The PDK used here is IHP SG13G2 with a modified .lib file: the timing, capacitance and power values were changed, while the .lef, .gds and wire RC files are unchanged. All results below are for the modified .lib, and differ from what the original PDK gives.

### src/rtl/lcd_msg_sequencer.sv
// Streams one status text line from an external char table to the HD44780 byte writer.
// Optional clear-before-write, otherwise the line is space-padded for flicker-free refresh.
module lcd_msg_sequencer #(
    parameter int         MODE_W    = 3,
    parameter int         LINE_LEN  = 16,
    parameter logic [7:0] LINE_ADDR = 8'h00,
    parameter bit         CLEAR_EN  = 1'b0,
    localparam int        POS_W     = $clog2(LINE_LEN + 1)
) (
    input  logic              i_clk,
    input  logic              i_rst_n,
    input  logic              i_init_done,
    input  logic              i_start,
    input  logic [MODE_W-1:0] i_mode,
    output logic [MODE_W-1:0] o_char_mode,
    output logic [POS_W-1:0]  o_char_pos,
    input  logic [7:0]        i_char,
    output logic              o_cmd_valid,
    output logic              o_cmd_rs,
    output logic [7:0]        o_cmd_data,
    input  logic              i_cmd_done,
    output logic              o_busy,
    output logic              o_done
);

    typedef enum logic [2:0] {
        S_IDLE,
        S_CLEAR,
        S_ADDR,
        S_FETCH,
        S_CHAR,
        S_PAD,
        S_FIN
    } state_t;

    state_t              state_reg, state_next;
    logic [MODE_W-1:0]   mode_reg, mode_next;
    logic [MODE_W-1:0]   pend_mode_reg, pend_mode_next;
    logic                pend_reg, pend_next;
    logic [POS_W-1:0]    pos_reg, pos_next;
    logic [7:0]          char_reg, char_next;
    logic                valid_reg, valid_next;
    logic                rs_reg, rs_next;
    logic [7:0]          data_reg, data_next;

    logic                issue;
    logic                issue_rs;
    logic [7:0]          issue_data;
    logic                byte_done;
    logic                last_pos;
    state_t              first_state;

    assign byte_done   = valid_reg && i_cmd_done;
    assign last_pos    = (pos_reg == POS_W'(LINE_LEN - 1));
    assign first_state = CLEAR_EN ? S_CLEAR : S_ADDR;

    always_ff @(posedge i_clk or negedge i_rst_n) begin
        if (!i_rst_n) begin
            state_reg     <= S_IDLE;
            mode_reg      <= '0;
            pend_mode_reg <= '0;
            pend_reg      <= 1'b0;
            pos_reg       <= '0;
            char_reg      <= '0;
            valid_reg     <= 1'b0;
            rs_reg        <= 1'b0;
            data_reg      <= '0;
        end else begin
            state_reg     <= state_next;
            mode_reg      <= mode_next;
            pend_mode_reg <= pend_mode_next;
            pend_reg      <= pend_next;
            pos_reg       <= pos_next;
            char_reg      <= char_next;
            valid_reg     <= valid_next;
            rs_reg        <= rs_next;
            data_reg      <= data_next;
        end
    end

    always_comb begin
        issue      = 1'b0;
        issue_rs   = 1'b0;
        issue_data = 8'h00;
        case (state_reg)
            S_CLEAR: begin issue = 1'b1; issue_rs = 1'b0; issue_data = 8'h01; end
            S_ADDR:  begin issue = 1'b1; issue_rs = 1'b0; issue_data = 8'h80 | LINE_ADDR; end
            S_CHAR:  begin issue = 1'b1; issue_rs = 1'b1; issue_data = char_reg; end
            S_PAD:   begin issue = 1'b1; issue_rs = 1'b1; issue_data = 8'h20; end
            default: ;
        endcase
    end

    always_comb begin
        state_next     = state_reg;
        mode_next      = mode_reg;
        pend_mode_next = pend_mode_reg;
        pend_next      = pend_reg;
        pos_next       = pos_reg;
        char_next      = char_reg;
        valid_next     = valid_reg;
        rs_next        = rs_reg;
        data_next      = data_reg;

        // rs/data are captured only when valid rises, so they cannot move mid-handshake
        if (byte_done) begin
            valid_next = 1'b0;
        end else if (issue && !valid_reg) begin
            valid_next = 1'b1;
            rs_next    = issue_rs;
            data_next  = issue_data;
        end

        case (state_reg)
            S_IDLE: begin
                if (i_start && i_init_done) begin
                    state_next = first_state;
                    mode_next  = i_mode;
                    pos_next   = '0;
                end
            end
            S_CLEAR: if (byte_done) state_next = S_ADDR;
            S_ADDR:  if (byte_done) state_next = S_FETCH;
            S_FETCH: begin
                char_next = i_char;
                if (i_char != 8'h00) state_next = S_CHAR;
                else                 state_next = CLEAR_EN ? S_FIN : S_PAD;
            end
            S_CHAR, S_PAD: begin
                if (byte_done) begin
                    if (last_pos) begin
                        state_next = S_FIN;
                    end else begin
                        pos_next   = pos_reg + POS_W'(1);
                        state_next = (state_reg == S_CHAR) ? S_FETCH : S_PAD;
                    end
                end
            end
            S_FIN: begin
                // A request arriving this very cycle is the newest one and wins over the queued mode
                pend_next = 1'b0;
                if (pend_reg || i_start) begin
                    state_next = first_state;
                    mode_next  = i_start ? i_mode : pend_mode_reg;
                    pos_next   = '0;
                end else begin
                    state_next = S_IDLE;
                end
            end
            default: state_next = S_IDLE;
        endcase

        if (i_start && state_reg != S_IDLE && state_reg != S_FIN) begin
            pend_next      = 1'b1;
            pend_mode_next = i_mode;
        end
    end

    assign o_char_mode = mode_reg;
    assign o_char_pos  = pos_reg;
    assign o_cmd_valid = valid_reg;
    assign o_cmd_rs    = rs_reg;
    assign o_cmd_data  = data_reg;
    assign o_busy      = (state_reg != S_IDLE);
    assign o_done      = (state_reg == S_FIN);

endmodule
### config.mk
export PLATFORM = ihp-sg13g2
export DESIGN_NAME = lcd_msg_sequencer
export DESIGN_NICKNAME = d
export VERILOG_FILES = /design/src/rtl/lcd_msg_sequencer.sv
export SDC_FILE = /design/constraint.sdc
export NUM_CORES = 1
export LEC_CHECK = 0
export BUFFER_PORTS_ARGS = -buffer_cell sg13g2_buf_2
export CORE_MARGIN = 20
export CORE_UTILIZATION = 35
export CTS_CLUSTER_DIAMETER = 30
export DETAILED_ROUTE_END_ITERATION = 8
export LIB_FILES = /design/modified/sg13g2_stdcell_typ_1p20V_25C.lib
export PLACE_DENSITY_LB_ADDON = 0.2
export SYNTH_ARGS = -nofsm -noshare
export SYNTH_HDL_FRONTEND = slang
export SYNTH_SLANG_ARGS = --single-unit
export TNS_END_PERCENT = 50
### constraint.sdc
create_clock -name i_clk -period 0.95 [get_ports i_clk]
set_input_delay 0.0475 -clock i_clk [delete_from_list [all_inputs] [get_ports i_clk]]
set_output_delay 0.0475 -clock i_clk [all_outputs]
set_load 0.02 [all_outputs]
### ihp-sg13g2_excerpts/config.mk
# Some lines of ihp-sg13g2/config.mk
# The design's config.mk overrides what is set with ?=.
export DONT_USE_CELLS += \
sg13g2_lgcp_1 \
sg13g2_sighold \
sg13g2_slgcp_1 \
sg13g2_dfrbp_2
export CORE_MARGIN ?= 17.5
export PLACE_DENSITY ?= 0.65
export MIN_ROUTING_LAYER    ?= Metal2
export MAX_ROUTING_LAYER    ?= Metal5
### ihp-sg13g2_excerpts/tech.lef
# Some lines of ihp-sg13g2/lef/sg13g2_tech.lef
LAYER Metal2
  TYPE ROUTING ;
  DIRECTION VERTICAL ;
  PITCH 0.48 ;
  WIDTH 0.20 ;
END Metal2
LAYER Metal3
  TYPE ROUTING ;
  DIRECTION HORIZONTAL ;
  PITCH 0.42 ;
  WIDTH 0.20 ;
END Metal3
LAYER Metal4
  TYPE ROUTING ;
  DIRECTION VERTICAL ;
  PITCH 0.48 ;
  WIDTH 0.20 ;
END Metal4
LAYER Metal5
  TYPE ROUTING ;
  DIRECTION HORIZONTAL ;
  PITCH 0.42 ;
  WIDTH 0.20 ;
END Metal5
# Some lines of ihp-sg13g2/lef/sg13g2_stdcell.lef
SITE CoreSite
  CLASS CORE ;
  SIZE 0.48 BY 3.78 ;
END CoreSite
### ihp-sg13g2_excerpts/setRC.tcl
# Some lines of ihp-sg13g2/setRC.tcl
# Resistance in kohm and capacitance in pF, per um of wire. Final timing uses extracted values instead.
set_layer_rc -layer Metal2 -resistance 2.53519E-03 -capacitance 1.69121E-04
set_layer_rc -layer Metal3 -resistance 1.54329E-03 -capacitance 1.82832E-04
set_layer_rc -layer Metal4 -resistance 6.31424E-04 -capacitance 1.66454E-04
set_layer_rc -layer Metal5 -resistance 6.84051E-04 -capacitance 8.57431E-05
set_wire_rc -signal -resistance 2.07259E-03 -capacitance 1.73072E-04
set_wire_rc -clock -resistance 2.48603E-03 -capacitance 1.44812E-04
### ihp-sg13g2_excerpts/modified/cells.lib
/* modified .lib: these are not the original PDK's values */
/* An excerpt, not the whole library; the values are the modified ones that the flow read. It holds,
   for a selection of cell families, the type with the most total area after synthesis of run 1. It
   also covers part of the worst setup path after synthesis of run 1. Delay tables are given for
   some arcs of that path, cut to the rows and columns near its slews and loads. Where several
   tables fit an arc's edges, the slowest sets its delay; tables that set no delay on this path are
   left out. Further tables are examples, with their first few index points only. Other cells,
   attributes and tables are omitted. */
/* /design/modified/sg13g2_stdcell_typ_1p20V_25C.lib (modified) */
library (sg13g2_stdcell_typ_1p20V_25C) {
  delay_model : table_lookup;
  capacitive_load_unit (1,pf);
  leakage_power_unit : "1pW";
  time_unit : "1ns";
  voltage_unit : "1V";
  nom_voltage : 1.2;
  power_lut_template (POWER_7x7ds1) {
    variable_1 : input_transition_time;
    variable_2 : total_output_net_capacitance;
  }
  lu_table_template (TIMING_DELAY_7x7ds1) {
    variable_1 : input_net_transition;
    variable_2 : total_output_net_capacitance;
  }
  power_lut_template (passive_POWER_7x1ds1) {
    variable_1 : input_transition_time;
  }
  cell (sg13g2_a21o_1) {
    area : 12.7008;
    cell_leakage_power : 60.1525;
    pin (X) {
      direction : "output";
      function : "((A1*A2)+B1)";
    }
    pin (A1) {
      direction : "input";
      capacitance : 0.00214689;
      rise_capacitance : 0.00214088;
      fall_capacitance : 0.0021529;
    }
    pin (A2) {
      direction : "input";
      capacitance : 0.0022178;
      rise_capacitance : 0.0022526;
      fall_capacitance : 0.00218299;
    }
    pin (B1) {
      direction : "input";
      capacitance : 0.00207899;
      rise_capacitance : 0.00212981;
      fall_capacitance : 0.00202817;
    }
  }
  cell (sg13g2_a221oi_1) {
    area : 14.5152;
    pin (Y) {
      direction : "output";
      function : "!((A1*A2)+(B1*B2)+C1)";
      timing () {
        related_pin : "A1";
        timing_sense : negative_unate;
        timing_type : combinational;
        when : "(A2 * !B1 * !B2 * !C1)";
        cell_fall (TIMING_DELAY_7x7ds1) {
          index_1 ("0.0186, 0.0966");
          index_2 ("0.001, 0.0234, 0.039");
          values ( \
            "0.0338654, 0.0999247, 0.143182", \
            "0.0577043, 0.127725, 0.171092" \
          );
        }
      }
    }
    pin (A1) {
      direction : "input";
      capacitance : 0.00234357;
      rise_capacitance : 0.00232359;
      fall_capacitance : 0.00236356;
    }
    pin (A2) {
      direction : "input";
      capacitance : 0.00237195;
      rise_capacitance : 0.0024101;
      fall_capacitance : 0.00233381;
    }
    pin (B1) {
      direction : "input";
      capacitance : 0.00231038;
      rise_capacitance : 0.00230381;
      fall_capacitance : 0.00231695;
    }
    pin (B2) {
      direction : "input";
      capacitance : 0.00238627;
      rise_capacitance : 0.00243735;
      fall_capacitance : 0.00233519;
    }
    pin (C1) {
      direction : "input";
      capacitance : 0.00225616;
      rise_capacitance : 0.00231736;
      fall_capacitance : 0.00219496;
    }
  }
  cell (sg13g2_and3_2) {
    area : 12.7008;
    cell_leakage_power : 80.721;
    pin (X) {
      direction : "output";
      function : "(A*B*C)";
      timing () {
        related_pin : "C";
        timing_sense : positive_unate;
        timing_type : combinational;
        cell_rise (TIMING_DELAY_7x7ds1) {
          index_1 ("0.0186, 0.0966, 0.174, 0.3294");
          index_2 ("0.001, 0.0468");
          values ( \
            "0.106259, 0.181833", \
            "0.131778, 0.207587", \
            "0.151229, 0.228094", \
            "0.181933, 0.261693" \
          );
        }
      }
    }
    pin (A) {
      direction : "input";
      capacitance : 0.00260555;
      rise_capacitance : 0.00260174;
      fall_capacitance : 0.00260935;
    }
    pin (B) {
      direction : "input";
      capacitance : 0.00257444;
      rise_capacitance : 0.00262225;
      fall_capacitance : 0.00252663;
    }
    pin (C) {
      direction : "input";
      capacitance : 0.0025784;
      rise_capacitance : 0.00263768;
      fall_capacitance : 0.00251911;
    }
  }
  cell (sg13g2_buf_4) {
    area : 14.5152;
    pin (X) {
      direction : "output";
      function : "A";
      timing () {
        related_pin : "A";
        timing_sense : positive_unate;
        timing_type : combinational;
        cell_fall (TIMING_DELAY_7x7ds1) {
          index_1 ("0.0186, 0.0966");
          index_2 ("0.001, 0.0936");
          values ( \
            "0.0424623, 0.0861193", \
            "0.0678947, 0.112237" \
          );
        }
      }
    }
    pin (A) {
      direction : "input";
      capacitance : 0.0039613;
      rise_capacitance : 0.00412934;
      fall_capacitance : 0.00379327;
    }
  }
  cell (sg13g2_buf_8) {
    area : 23.5872;
    cell_leakage_power : 443.322;
    pin (X) {
      direction : "output";
      function : "A";
    }
    pin (A) {
      direction : "input";
      capacitance : 0.00916538;
      rise_capacitance : 0.00931847;
      fall_capacitance : 0.00901231;
    }
  }
  cell (sg13g2_dfrbpq_1) {
    area : 48.9888;
    cell_leakage_power : 372.677;
    pin (Q) {
      direction : "output";
      function : "IQ";
      timing () {
        related_pin : "CLK";
        timing_sense : non_unate;
        timing_type : rising_edge;
        cell_rise (TIMING_DELAY_7x7ds1) {
          index_1 ("0.0186, 0.0966");
          index_2 ("0.0234, 0.039, 0.0648");
          values ( \
            "0.152874, 0.182762, 0.232352", \
            "0.179194, 0.209162, 0.258506" \
          );
        }
      }
    }
    pin (CLK) {
      direction : "input";
      capacitance : 0.00238192;
      rise_capacitance : 0.00255364;
      fall_capacitance : 0.00218159;
      internal_power () {
        rise_power (passive_POWER_7x1ds1) {
          index_1 ("0.0186, 0.0966, 0.174");
          values ( \
            "0.00894791, 0.00863501, 0.00865639" \
          );
        }
      }
    }
    pin (D) {
      direction : "input";
      capacitance : 0.00122087;
      rise_capacitance : 0.0012122;
      fall_capacitance : 0.00122956;
    }
    pin (RESET_B) {
      direction : "input";
      capacitance : 0.00437453;
      rise_capacitance : 0.00438307;
      fall_capacitance : 0.00436741;
    }
    ff (IQ,IQN) {
      clear : "RESET_B'";
      clocked_on : "CLK";
      next_state : "D";
    }
  }
  cell (sg13g2_inv_1) {
    area : 5.4432;
    cell_leakage_power : 29.6115;
    pin (Y) {
      direction : "output";
      function : "!(A)";
      timing () {
        related_pin : "A";
        timing_sense : negative_unate;
        timing_type : combinational;
        cell_rise (TIMING_DELAY_7x7ds1) {
          index_1 ("0.0186, 0.0966, 0.174");
          index_2 ("0.001, 0.0234");
          values ( \
            "0.0125445, 0.0517871", \
            "0.0242984, 0.0777012", \
            "0.0301702, 0.0982283" \
          );
        }
      }
    }
    pin (A) {
      direction : "input";
      capacitance : 0.00306817;
      rise_capacitance : 0.00312354;
      fall_capacitance : 0.00301281;
    }
  }
  cell (sg13g2_mux2_1) {
    area : 18.144;
    cell_leakage_power : 88.682;
    pin (X) {
      direction : "output";
      function : "(!S*A0)+(S*A1)";
      timing () {
        related_pin : "A0";
        timing_sense : positive_unate;
        timing_type : combinational;
        cell_rise (TIMING_DELAY_7x7ds1) {
          index_1 ("0.0186, 0.0966, 0.174");
          index_2 ("0.001, 0.0234, 0.039");
          values ( \
            "0.0404365, 0.076582, 0.0993018", \
            "0.0586134, 0.0949291, 0.117698", \
            "0.0709826, 0.107755, 0.130598" \
          );
        }
      }
      internal_power () {
        related_pin : "S";
        rise_power (POWER_7x7ds1) {
          index_1 ("0.0186, 0.0966");
          index_2 ("0.001, 0.0234, 0.039");
          values ( \
            "0.00735218, 0.00766047, 0.00768274", \
            "0.0072782, 0.00757085, 0.00761816" \
          );
        }
      }
    }
    pin (A0) {
      direction : "input";
      capacitance : 0.00305861;
      rise_capacitance : 0.00310531;
      fall_capacitance : 0.00301189;
    }
    pin (A1) {
      direction : "input";
      capacitance : 0.00317307;
      rise_capacitance : 0.00321959;
      fall_capacitance : 0.00312655;
    }
    pin (S) {
      direction : "input";
      capacitance : 0.00555534;
      rise_capacitance : 0.00560625;
      fall_capacitance : 0.00550443;
    }
  }
  cell (sg13g2_nand2_1) {
    area : 7.2576;
    cell_leakage_power : 39.8103;
    pin (Y) {
      direction : "output";
      function : "!(A*B)";
      timing () {
        related_pin : "A";
        timing_sense : negative_unate;
        timing_type : combinational;
        cell_rise (TIMING_DELAY_7x7ds1) {
          index_1 ("0.0186, 0.0966");
          index_2 ("0.001, 0.0234");
          values ( \
            "0.0206734, 0.0790429", \
            "0.0397721, 0.117857" \
          );
        }
      }
    }
    pin (A) {
      direction : "input";
      capacitance : 0.00227988;
      rise_capacitance : 0.00231284;
      fall_capacitance : 0.00224693;
    }
    pin (B) {
      direction : "input";
      capacitance : 0.00235271;
      rise_capacitance : 0.00244586;
      fall_capacitance : 0.00225956;
    }
  }
  cell (sg13g2_nor2_1) {
    area : 7.2576;
    cell_leakage_power : 49.7541;
    pin (Y) {
      direction : "output";
      function : "!(A+B)";
      timing () {
        related_pin : "A";
        timing_sense : negative_unate;
        timing_type : combinational;
        cell_rise (TIMING_DELAY_7x7ds1) {
          index_1 ("0.0186, 0.0966, 0.174");
          index_2 ("0.001, 0.0234");
          values ( \
            "0.0218129, 0.0899168", \
            "0.0341175, 0.106101", \
            "0.0408034, 0.120222" \
          );
        }
      }
    }
    pin (A) {
      direction : "input";
      capacitance : 0.00352719;
      rise_capacitance : 0.00349413;
      fall_capacitance : 0.00356025;
    }
    pin (B) {
      direction : "input";
      capacitance : 0.00338611;
      rise_capacitance : 0.00347161;
      fall_capacitance : 0.00330059;
    }
  }
  cell (sg13g2_o21ai_1) {
    area : 9.072;
    cell_leakage_power : 54.4552;
    pin (Y) {
      direction : "output";
      function : "!((A1+A2)*B1)";
      timing () {
        related_pin : "A2";
        timing_sense : negative_unate;
        timing_type : combinational;
        cell_rise (TIMING_DELAY_7x7ds1) {
          index_1 ("0.0186, 0.0966");
          index_2 ("0.001, 0.0234, 0.039");
          values ( \
            "0.0298267, 0.110346, 0.165105", \
            "0.0448277, 0.128516, 0.183455" \
          );
        }
      }
      internal_power () {
        related_pin : "B1";
        rise_power (POWER_7x7ds1) {
          index_1 ("0.0186, 0.0966, 0.174");
          index_2 ("0.001, 0.0234, 0.039");
          values ( \
            "0.00165709, 0.00215961, 0.00215215", \
            "0.00150703, 0.00192866, 0.00196679", \
            "0.00165211, 0.00178712, 0.00192054" \
          );
        }
      }
    }
    pin (A1) {
      direction : "input";
      capacitance : 0.003911;
      rise_capacitance : 0.00401845;
      fall_capacitance : 0.00380355;
    }
    pin (A2) {
      direction : "input";
      capacitance : 0.0038751;
      rise_capacitance : 0.00409195;
      fall_capacitance : 0.00365825;
    }
    pin (B1) {
      direction : "input";
      capacitance : 0.00372317;
      rise_capacitance : 0.00382756;
      fall_capacitance : 0.00361878;
    }
  }
  cell (sg13g2_or2_1) {
    area : 9.072;
    cell_leakage_power : 68.937;
    pin (X) {
      direction : "output";
      function : "(A+B)";
    }
    pin (A) {
      direction : "input";
      capacitance : 0.00214781;
      rise_capacitance : 0.00213959;
      fall_capacitance : 0.00215603;
    }
    pin (B) {
      direction : "input";
      capacitance : 0.00199849;
      rise_capacitance : 0.0020436;
      fall_capacitance : 0.00195338;
    }
  }
  cell (sg13g2_or3_1) {
    area : 12.7008;
    pin (X) {
      direction : "output";
      function : "(A+B+C)";
      timing () {
        related_pin : "C";
        timing_sense : positive_unate;
        timing_type : combinational;
        cell_fall (TIMING_DELAY_7x7ds1) {
          index_1 ("0.0186, 0.0966, 0.174");
          index_2 ("0.001, 0.0234");
          values ( \
            "0.073216, 0.121784", \
            "0.0918482, 0.140839", \
            "0.106837, 0.156678" \
          );
        }
      }
    }
    pin (A) {
      direction : "input";
      capacitance : 0.00225698;
      rise_capacitance : 0.00226618;
      fall_capacitance : 0.00224778;
    }
    pin (B) {
      direction : "input";
      capacitance : 0.00219904;
      rise_capacitance : 0.00223101;
      fall_capacitance : 0.00216707;
    }
    pin (C) {
      direction : "input";
      capacitance : 0.00209068;
      rise_capacitance : 0.00217447;
      fall_capacitance : 0.0020069;
    }
  }
  cell (sg13g2_xnor2_1) {
    area : 14.5152;
    cell_leakage_power : 85.6975;
    pin (Y) {
      direction : "output";
      function : "!(A^B)";
      timing () {
        related_pin : "A";
        timing_sense : non_unate;
        timing_type : combinational;
        cell_rise (TIMING_DELAY_7x7ds1) {
          index_1 ("0.0186, 0.0966, 0.174");
          index_2 ("0.001, 0.0234, 0.039");
          values ( \
            "0.0397092, 0.136083, 0.201733", \
            "0.0598146, 0.159566, 0.225482", \
            "0.0723045, 0.179848, 0.246333" \
          );
        }
      }
    }
    pin (A) {
      direction : "input";
      capacitance : 0.004385;
      rise_capacitance : 0.00441088;
      fall_capacitance : 0.00435911;
    }
    pin (B) {
      direction : "input";
      capacitance : 0.00396888;
      rise_capacitance : 0.0039855;
      fall_capacitance : 0.00395227;
    }
  }
}
(results with the modified .lib)
After elaboration in Yosys (flattened, before gate mapping)

Cells that the tools add are included.

Bitwise logic cells: 1
Shift-type cells: 0
Multiplexer cells: 25
Reductions and logical operators: 20
Divide/modulo/power cells: 0
Order comparisons: 0
Eq/ne operators: 14
Add/sub/neg operators: 1
Multiply operators: 0

Operator list:

| cell                | count |
|---|---|
| $pmux 8 s4          | 1 |
| $mux 3              | 9 |
| $mux 5              | 4 |
| $pmux 3 s6          | 1 |
| $pmux 5 s3          | 1 |
| $eq 3x3->1 const B  | 3 |
| $ne 2x2->1 const B  | 4 |
| $reduce_bool 8->1   | 1 |
| $mux 1              | 7 |
| $eq 3x2->1 const B  | 2 |
| $pmux 3 s2          | 1 |
| $reduce_bool 2->1   | 3 |
| $reduce_bool 3->1   | 2 |
| $add 5x1->5 const B | 1 |
| $eq 5x4->1 const B  | 1 |
| $logic_and 1x1->1   | 5 |
| $reduce_and 5->1    | 1 |
| $ne 2x1->1 const B  | 2 |
| $reduce_and 4->1    | 1 |
| $reduce_or 4->1     | 1 |
| $eq 3x1->1 const B  | 1 |
| $logic_not 3->1     | 1 |
| $ne 3x3->1 const B  | 1 |
| $reduce_and 3->1    | 1 |
| 6 further kinds     | 6 |

Input port bits: 16
Memories kept: 0
Latch bits: 0
Register bits after elaboration: 33
Bits in writable memories: 0
Output and inout port bits: 20
Word-level logic and storage cells: 70
Bits in read-only memories: 0

Depth between registers and ports, before layout

Gate-level depths: netlist of run 1.

Word-level depth: 6
Mapped depth: 6
Gate-level depth less buffers: 4

Least setup slack after synthesis of run 1

OpenSTA, ideal clock, no wires.

Path kind: reg2reg
From: reg pos_reg[2] (netlist: o_char_pos[2])
To: reg pos_reg[0] (netlist: o_char_pos[0])
Setup slack: 0.341 ns
Stages on the path, launching flop included: 6
Arrival time: 0.528 ns
Setup time: 0.081 ns
Required time: 0.869 ns
Path buffers: 1
Period minus slack after synthesis: 0.609 ns
Cells stage by stage: dfrbpq_1 -> and3_2 -> a221oi_1 -> or3_1 -> buf_4 -> o21ai_1

Cells in the longest elaborated chain, start to end: 3

RTL lines:

| element                    | line | text |
|---|---|---|
| start, declared            | 40   | `logic [POS_W-1:0] pos_reg, pos_next;` |
| start signal, assigned     | 73   | `pos_reg <= pos_next;` |
| $eq 5x4->1                 | 54   | `assign last_pos = (pos_reg == POS_W'(LINE_LEN - 1));` |
| $ne 2x2->1 (no line)       | n/a  |  |
| $reduce_and 5->1 (no line) | n/a  |  |

Every way passes these cells.
A chain may end at the register's enable or synchronous reset.

Worst setup path in the final report of run 1

From: reg state_reg[2]
To: out o_busy

Cells in the longest elaborated chain, start to end: 1

RTL lines:

| element                | line | text |
|---|---|---|
| start, declared        | 36   | `state_t state_reg, state_next;` |
| start signal, assigned | 69   | `state_reg <= state_next;` |
| $reduce_bool 3->1      | 164  | `assign o_busy = (state_reg != S_IDLE);` |
| end, declared          | 22   | `output logic o_busy,` |

Every way passes these cells.

The excerpt's cells in the synthesized netlist of run 1

Instances and area:

| cell type        | count | total area (sq um) |
|---|---|---|
| dfrbpq_1         | 33    | 1616.6 |
| mux2_1           | 17    | 308.4 |
| o21ai_1          | 17    | 154.2 |
| nand2_1          | 14    | 101.6 |
| a21o_1           | 7     | 88.9 |
| nor2_1           | 11    | 79.8 |
| buf_8            | 3     | 70.8 |
| inv_1            | 12    | 65.3 |
| a221oi_1         | 3     | 43.5 |
| or2_1            | 4     | 36.3 |
| buf_4            | 1     | 14.5 |
| xnor2_1          | 1     | 14.5 |
| and3_2           | 1     | 12.7 |
| or3_1            | 1     | 12.7 |
| other types (16) | 47    | 475.1 |
| total            | 172   | 3095.1 |

Cell delays on the worst setup path before layout of run 1

OpenSTA, ideal clock, no wires.

Path kind: reg2reg
Clock arrival at the launching flip-flop: 0.0000 ns

Arcs:

| cell type | timing arc | transitions | input transition (ns) | load capacitance (pF) | cell delay (ns) | output arrival (ns) |
|---|---|---|---|---|---|---|
| dfrbpq_1  | CLK->Q     | rise->rise  | 0.0000                | 0.0339                | 0.1668          | 0.1668 |
| and3_2    | C->X       | rise->rise  | 0.1003                | 0.0106                | 0.1487          | 0.3154 |
| a221oi_1  | A1->Y      | rise->fall  | 0.0422                | 0.0020                | 0.0441          | 0.3595 |
| or3_1     | C->X       | fall->fall  | 0.0417                | 0.0038                | 0.0848          | 0.4444 |
| buf_4     | A->X       | fall->fall  | 0.0239                | 0.0193                | 0.0528          | 0.4972 |
| o21ai_1   | A2->Y      | fall->rise  | 0.0203                | 0.0012                | 0.0309          | 0.5281 |

Arrival time: 0.5281 ns
Required time: 0.8689 ns
Setup slack: 0.3408 ns

(results with the modified .lib)
==> results of run 1 <==
cells in the mapped netlist:
library cell and instances:
nor3_1 2, nand3_1 9, nor2_1 11, buf_8 3, o21ai_1 17, xnor2_1 1, a21o_1 7, nor2b_2 1
dfrbpq_1 33, a22oi_1 6, a21oi_1 8, a221oi_1 3, nand3b_1 3, nor2b_1 3, nor3_2 1, nor4_1 4
nand2_1 14, or2_1 4, nand2_2 2, buf_4 1, nor2_2 1, nand2b_1 1, and2_1 1, buf_2 3
a21oi_2 1, and3_2 1, inv_1 12, mux2_1 17, inv_2 1, or3_1 1
power by group through the flow:
stage	registers, mW	logic (mW)	clock network (mW)
2_1_floorplan	2.44	1.24	0
3_3_place_gp	2.36	1.79	0
3_5_place_dp	2.37	1.77	0
4_1_cts	2.36	1.79	0.912
5_1_grt	2.40	1.96	0.965
6_report	2.35	1.77	0.884
metrics by stage:
| step | setup WS, ns | cell area, µm² | cells |
|---|---|---|---|
| detailed placement | 0.260 | 3390 | 213 |
| global route | 0.115 | 3580 | 229 |
| floorplan | 0.341 | 3100 | 172 |
| global placement | 0.225 | 3390 | 213 |
| CTS | 0.163 | 3580 | 229 |
| finish | 0.184 | 3580 | 229 |
per-layer routing:
| metal | track usage | vias up | wire, µm |
|---|---|---|---|
| Metal3 | 0.0763 | 7 | 2520 |
| Metal2 | 0.129 | 655 | 3360 |
| Metal4 | 0 | 0 | 43 |
| Metal5 | 0 | - | 0 |
| Metal1 | - | 741 | - |
worst reg2reg max path, stage delays in order (launching register included):
cell and delay (ns):
dfrbpq_1 0.16, buf_1 0.09, nand2b_1 0.21, nor2_1 0.08
a22oi_1 0.05, o21ai_1 0.04
cell families after synthesis:
group | after synthesis | synth area share
and+or+nand+nor | 59 | 0.172
muxes | 17 | 0.0997
xor gates and xnor gates | 1 | 0.00469
buffers and inverters | 20 | 0.0598
AOI/OAI and AO/OA | 42 | 0.142
DFF | 33 | 0.522
cell type report:
type                       count  area [µm²]  area share
timing repair buffer          48         412       0.115
clock buffer                  16         181      0.0507
inverter                      13        72.6      0.0203
multi-input combinational    119        1290       0.362
sequential                    33        1620       0.452
worst paths after layout:
| path | slack [ns] | end | cells past startpoint | from |
|---|---|---|---|---|
| setup / recovery | 0.18 | o_busy | 5 | state_reg[2] |
| hold / removal | 0.02 | char_reg[6] | 2 | i_char[6] |
| setup reg to reg | 0.23 | o_cmd_data[7] | 5 | state_reg[2] |
| hold reg to reg | 0.19 | o_char_pos[4] | 2 | o_char_pos[4] |
| min in group asynchronous | 0.04 | o_cmd_data[0] | 1 | i_rst_n |
| max in group asynchronous | 0.74 | pend_reg | 2 | i_rst_n |
==> results.md, run 1 <==
* Hold_ws at a little over 0.02 ns
* Share of layout cells above drive strength 1 at 0.227
* Layout fillers at approximately 540
* Num CTS Buffers at 9
* Unique masters post-synth at 30
* Port Buffers at 35
* Die H at about 130 µm
* Setup TNS at 0 ns
* Most common cell after layout, fill and taps aside: buf_2
* Worst EP required at ~0.9 ns
* Critical path cell sequence: buf_1 > buf_1 > nor2_1 > nand2_1 > buf_2
* Drt first pass iters at 4
* First-pass GRT wire length at between 9 and 10 mm
* Clock root buffer: buf_4
* Vias in the first global route at 1536
* Pwr dens at between 1000 and 1500 mW/mm²
* Hold buffers post-CTS at 0
* Area growth syn-to-layout at 15.5%
* Worst path bufs/invs at 3
* Worst Hold Class: in2reg
* Rows at 24
* Final wirelength at approximately 6 mm
* Post-synth top area share at 0.522
* Final slew viol count at 0
* Crit-path leading delay family: buffers and inverters
* Width of the die at between 100 and 150 µm
* Yosys top cell by area: dfrbpq_1
* Via count at around 1.4k
* DIE AREA at 0.0180 mm²
* Largest net degree at the start of global routing at 9
* Slew @ Worst Pin at approximately 0.23 ns
* Initial core utilization at 0.365
* Number of H-tree levels at 3
* Ys Warns at 1
* Status: finished clean
* Setup violators final at 0
* Max cap viols at 0
* Slowest stage delay, CP at approximately 0.15 ns
* Num tapcells at 0
* Pint at between 3 and 4 mW
* Gr ovfl total at 0
* Clk_skew at between 0.002 and 0.003 ns
* CTS Buffer Depth at 2
* Syn_area_per_cell at about 18 µm²
* CTS tree: done
* RSZ-0062 raised after global routing: no
* Psw at 1.51 mW
* Clk network pwr share at 0.176
* Sequential share of the synthesized area at 0.522
* Total track usage at 0.0496
* Min Tclk post-route at about 0.77 ns
* P_leak at ~130 nW
* Crit path DAT at ~0.72 ns
* N_diodes at 0
* # Post-CTS Setup Buffers at 0
* Worst-path maximum fanout at 6
* Fmax at about 1300 MHz
* Startpoint Class: register
* Worst-Skew Late Latency at 0.14 ns
* CP Class: reg2out
* Crit end category: primary output
* Hold Violations, Final at 0
* Crit-path most repeated cell: buf_1
* Sequential cell fraction of total power at 0.470
* ANT nets after route at 0
* Utilization after layout at 0.421
* Initial DRC Count at 60
* Max-fanout violation count at 0
* Nets at between 200 and 250
* Synthesized area at slightly above 0.003 mm²
* Max-Slew Margin vs Limit at 0.909
* Top post-synthesis cells by area: dfrbpq_1 (52%), mux2_1 (10%), o21ai_1 (5.0%)
* Initial antenna violation count at 0
* Overall Power at between 5 and 6 mW
* CTS resizes at 0
* Crit-path slowest cell: dfrbpq_1
* # DRC at 0
* Gpl congestion at 0.464
* Syn_nets at approximately 190
* Yosys reg bits at 33
* Drt wl/cell at approximately 26 µm
* Combinational share of power at 0.354
* Cells after Synth at 172
* Post-DP HPWL at around 4.7 mm
* CORE AREA at 0.00849 mm²
* I/O Pins at 36
* Worst-path clk slew at around 0.030 ns
* Clk sink count at 33
* Vias per cell at 6.13
* Largest vdd supply drop at 8.27 mV
* Final period util at 0.806
* Sw Ratio at 0.300
* Most frequent cells in the layout: buf_2 (35), dfrbpq_1 (33), buf_1 (20), o21ai_1 (17), mux2_1 (17)
Power figures use the tool's default switching activity.
==> run 2, diff against run 1 <==
Clock period 0.95 ns to 0.8 ns, I/O delays scaled along.
(results with the modified .lib)
==> results.md, run 2 (synthesis gave the netlist of run 1 again) <==
* Largest net degree at the start of global routing at 9
* P_leak at around 130 nW
* Total track usage at 0.0488
* Post-DP HPWL at 4.53 mm
* CP Class: reg2out
* Area growth syn-to-layout at 19.5%
* Max cap viols at 0
* Hold Violations, Final at 0
* Worst-Skew Late Latency at between 0.1 and 0.15 ns
* Final wirelength at about 5.9 mm
* Worst Hold Class: in2reg
* Worst EP required at 0.76 ns
* Num CTS Buffers at 9
* Slew @ Worst Pin at 0.155 ns
* # Post-CTS Setup Buffers at 0
* CTS resizes at 0
* Drt wl/cell at about 25 µm
* Most frequent cells in the layout: buf_2 (36), dfrbpq_1 (33), buf_1 (20), o21ai_1 (17), mux2_1 (17)
* Gpl congestion at approximately 0.46
* Setup violators final at 0
* Rows at 24
* ANT nets after route at 0
* Vias in the first global route at roughly 1.5k
* RSZ-0062 raised after global routing: no
* Max-fanout violation count at 0
* Crit path DAT at roughly 0.66 ns
* Setup TNS at 0 ns
* Most common cell after layout, fill and taps aside: buf_2
* Clk_skew at 0.00356 ns
* Nets at around 250
* Final slew viol count at 0
* N_diodes at 0
* Startpoint Class: register
* Num tapcells at 0
* CORE AREA at 0.00849 mm²
* Initial core utilization at 0.365
* Max-Slew Margin vs Limit at 0.938
* Vias per cell at just under 6
* Dpl ws at ~0.13 ns
* Initial antenna violation count at 0
* Width of the die at 134 µm
* Placed instance count at 214
* Port Buffers at 35
* Worst-path clk slew at 0.03 ns
* Largest vdd supply drop at roughly 16 mV
* Share of layout cells above drive strength 1 at 0.224
* Gr ovfl total at 0
* Via count at between 1k and 1.5k
* Min Tclk post-route at around 0.7 ns
* Crit end category: primary output
* PnR worst setup slack at approximately 0.10 ns
* I/O Pins at 36
* Hold buffers post-CTS at 0
* Non-Filler Instances at between 200 and 250
* CTS Buffer Depth at 2
* Pwr dens at 1610 mW/mm²
* Initial DRC Count at 81
* DIE AREA at ~0.018 mm²
* Status: finished clean
* First-pass GRT wire length at approximately 9.4 mm
* Fmax at ~1400 MHz
* Drt first pass iters at 4
* Clock root buffer: buf_4
* Worst-path maximum fanout at 7
* CTS tree: done
* # DRC at 0
* Final period util at 0.875
* Die H at ~130 µm
* Number of H-tree levels at 3
* Clk sink count at 33
run 2: cell count changes in the layout (fill, tap and decap cells not counted), sizes merged:
cell / delta
dlygate4sd3: +7
buf: +1
run 2: power breakdown:
| group | internal, mW | total, mW | switching (mW) |
|---|---|---|---|
| sequential | 2.52 | 2.80 | 0.275 |
| clock | 0.675 | 1.06 | 0.386 |
| combinational | 0.992 | 2.09 | 1.10 |
run 2: cell type report:
class	instances	area, µm²
fill	533	4790
sequential	33	1620
multi-input combinational	119	1290
timing repair buffer	56	535
clock buffer	16	181
inverter	13	72.6
run 2: layer usage:
| layer | vias up | GRT usage | wire length (µm) |
|---|---|---|---|
| Metal5 | - | 0 | 0 |
| Metal4 | 0 | 0 | 101 |
| Metal3 | 13 | 0.0731 | 2540 |
| Metal2 | 626 | 0.129 | 3260 |
| Metal1 | 759 | - | - |
run 2: worst max-delay path, stage by stage, from the launching register on:
cell      delay, ns
dfrbpq_1       0.15
buf_1          0.09
nor2_1         0.11
nand2_1        0.09
buf_2          0.07
run 2: per-stage QoR:
step           hold slack (ns)  power [mW]  cell area [µm²]   util
6_report                0.0141        5.95             3700  0.436
3_5_place_dp             0.159        4.90             3400  0.401
3_3_place_gp             0.159        4.91             3400  0.401
5_1_grt               0.000621        6.33             3700  0.436
2_1_floorplan            0.107        4.37             3100      -
4_1_cts                0.00404        5.99             3590  0.422
run 2: worst paths after layout:
check / slack, ns / startpoint / depth (start not counted) / endpoint
setup / recovery: 0.1 / state_reg[0] / 4 / o_busy
hold / removal: 0.01 / i_char[3] / 2 / char_reg[3]
setup reg to reg: 0.13 / state_reg[2] / 5 / pend_mode_reg[0]
hold reg to reg: 0.18 / o_char_pos[4] / 2 / o_char_pos[4]
max in group asynchronous: 0.58 / i_rst_n / 2 / o_char_pos[0]
min in group asynchronous: 0.05 / i_rst_n / 1 / o_cmd_data[7]
==> run 3, diff against run 2 <==
Settings changed: ABC_AREA from default to 1.
Clock period 0.8 ns to 0.9 ns, I/O delays scaled along.
(results with the modified .lib)
==> results.md, run 3 <==
* Utilization after layout at 0.440
* Nets at 252
* Max cap viols at 0
* Final wirelength at 5.18 mm
* DRT Metal2 WL at 2.84 mm
* Pwr dens at 1640 mW/mm²
* Port Buffers at 35
* Worst EP required at about 0.96 ns
* Drt first pass iters at 4
* Non-Filler Cell Area, Final at around 0.0035 mm²
* CTS tree: done
* Sequential cell fraction of total power at 0.465
* RSZ-0062 raised after global routing: no
* Vias in the first global route at around 1.4k
* Compound-Gate Fraction of Synth Area at 0.0937
* DIE AREA at between 0.015 and 0.02 mm²
* WL Metal4 at between 70 and 80 µm
* Width of the die at around 130 µm
* Psw at about 1.9 mW
* Fmax at roughly 1300 MHz
* Initial core utilization at 0.374
* Num tapcells at 0
* Worst-path maximum fanout at 8
* Top-count cell post-synth: dfrbpq_1
* Top Layer Used: Metal4
* Area after DPL at 0.00328 mm²
* Hold Violations, Final at 0
* P_leak at roughly 120 nW
* Min Tclk post-route at roughly 0.75 ns
* Cells after Synth at ~180
* CP Class: reg2reg
* Max-fanout violation count at 0
* I/O Pins at 36
* Num CTS Buffers at 9
* Pint at ~3.9 mW
* Total track usage at 0.0441
* CTS Buffer Depth at 2
* CTS resizes at 0
* Via count at approximately 1.3k
* Yosys reg bits at 33
* DR WL Metal3 at 2.27 mm
* Final slew viol count at 0
* Share of layout cells above drive strength 1 at 0.245
* Dpl ws at around 0.17 ns
* Initial antenna violation count at 0
* N_diodes at 0
* Yosys top cell by area: dfrbpq_1
* Final period util at 0.830
* Die H at between 100 and 150 µm
* Hold_ws at approximately 0.013 ns
* Worst Hold Class: in2reg
* Clk network pwr share at 0.164
* Post-DP HPWL at 4.04 mm
* Top cells by count, synth: dfrbpq_1 (33), nor2_1 (31), inv_1 (25)
* Gr ovfl total at 0
* Largest family of logic cells by synthesized area: simple AND/OR/NAND/NOR gates
* Simple-gate share of the synthesized area at 0.234
* # DRC at 0
* Setup TNS at 0 ns
* Sequential share of the synthesized area at 0.542
* Slew @ Worst Pin at roughly 0.17 ns
* Syn_area_per_cell at 16.3 µm²
* Area growth syn-to-layout at 17.8%
* Clock root buffer: buf_4
* Post-synth top area share at 0.542
* First-pass GRT wire length at 8.25 mm
* Startpoint Class: register
* # Post-CTS Setup Buffers at 0
* Synthesized area at 0.00298 mm²
* Unique masters post-synth at 22
* Non-Filler Instances at roughly 240
* Overall Power at ~5.8 mW
* Vias per cell at 5.35
* Worst-Skew Late Latency at 0.14 ns
* Ys Warns at 1
* Placed instance count at about 220
* Most common cell after layout, fill and taps aside: buf_2
* Status: finished clean
* Largest vdd supply drop at about 6.7 mV
* Xor and xnor area share after synthesis at 0
* CORE AREA at 0.00797 mm²
* Most frequent cells in the layout: buf_2 (35), dfrbpq_1 (33), nor2_1 (31), inv_1 (25), nand2_1 (16)
* Worst-path clk slew at approximately 0.03 ns
* ANT nets after route at 0
* Largest net degree at the start of global routing at 9
* Crit end category: register
* Max-Slew Margin vs Limit at 0.931
* Syn_nets at around 200
* Crit path DAT at around 0.81 ns
* Setup violators final at 0
* Clk_skew at between 0.004 and 0.005 ns
* Combinational share of power at 0.371
* Clk sink count at 33
* Rows at 23
* Sw Ratio at 0.322
* Hold buffers post-CTS at 0
* Number of H-tree levels at 3
* Drt wl/cell at about 21 µm
* Gpl congestion at roughly 0.49
* Initial DRC Count at 52
* Post-synth top flop: dfrbpq_1
* PnR worst setup slack at ~0.15 ns
* Post-synthesis mux area share at 0.0566
* Top post-synthesis cells by area: dfrbpq_1 (54%), nor2_1 (7.5%), inv_1 (4.6%)
==> run 3: cell count changes after synthesis, moves of 4 or more <==
cell / delta
or2_1: -4
mux2_1: -11
nor3_1: +13
a22oi_1: -5
nor2b_1: +5
nor2_1: +20
nand3_1: -9
inv_1: +13
==> run 3: logic make-up after synthesis <==
group | Yosys count
simple gates | 82
flops | 33
buf+inv | 30
compound gates | 29
mux | 9
==> run 3: cell type report <==
cell class	instances	area [µm²]
clock buffers	16	181
inverters	27	151
flip-flops and latches	33	1620
repair buffers	45	417
fillers	487	4460
multi-input cells	120	1140
==> run 3: path summary, 6_finish.rpt <==
kind / cells after the start / startpoint / to / slack, ns
max in group asynchronous: 2 / i_rst_n / char_reg[3] / 0.67
worst min-delay path: 3 / i_char[4] / char_reg[4] / 0.01
worst max register to register: 8 / state_reg[0] / o_cmd_data[3] / 0.15
worst max-delay path: 8 / state_reg[0] / o_cmd_data[3] / 0.15
worst min register to register: 1 / o_char_pos[4] / o_char_pos[4] / 0.18
min in group asynchronous: 1 / i_rst_n / state_reg[2] / 0.06
==> run 3: power groups by stage <==
| stage | Clock [mW] | Sequential [mW] | Combinational [mW] |
|---|---|---|---|
| after floorplan | 0 | 2.81 | 1.44 |
| after global placement | 0 | 2.70 | 2.13 |
| after detailed placement | 0 | 2.70 | 2.13 |
| after CTS | 0.975 | 2.69 | 2.14 |
| after global routing | 1.04 | 2.73 | 2.37 |
| final | 0.946 | 2.67 | 2.13 |
==> run 3: worst max-delay path, cell delays in order (launching register included) <==
cell	delay (ns)
dfrbpq_1	0.18
buf_1	0.11
nor3_2	0.03
nor2_1	0.06
nor2_2	0.03
inv_1	0.05
buf_1	0.11
nand2_1	0.07
o21ai_1	0.02
==> run 3: routing by layer <==
layer | up-vias | GRT usage
Metal1 | 726 | -
Metal5 | - | 0
Metal4 | 0 | 0
Metal2 | 552 | 0.112
Metal3 | 12 | 0.0696
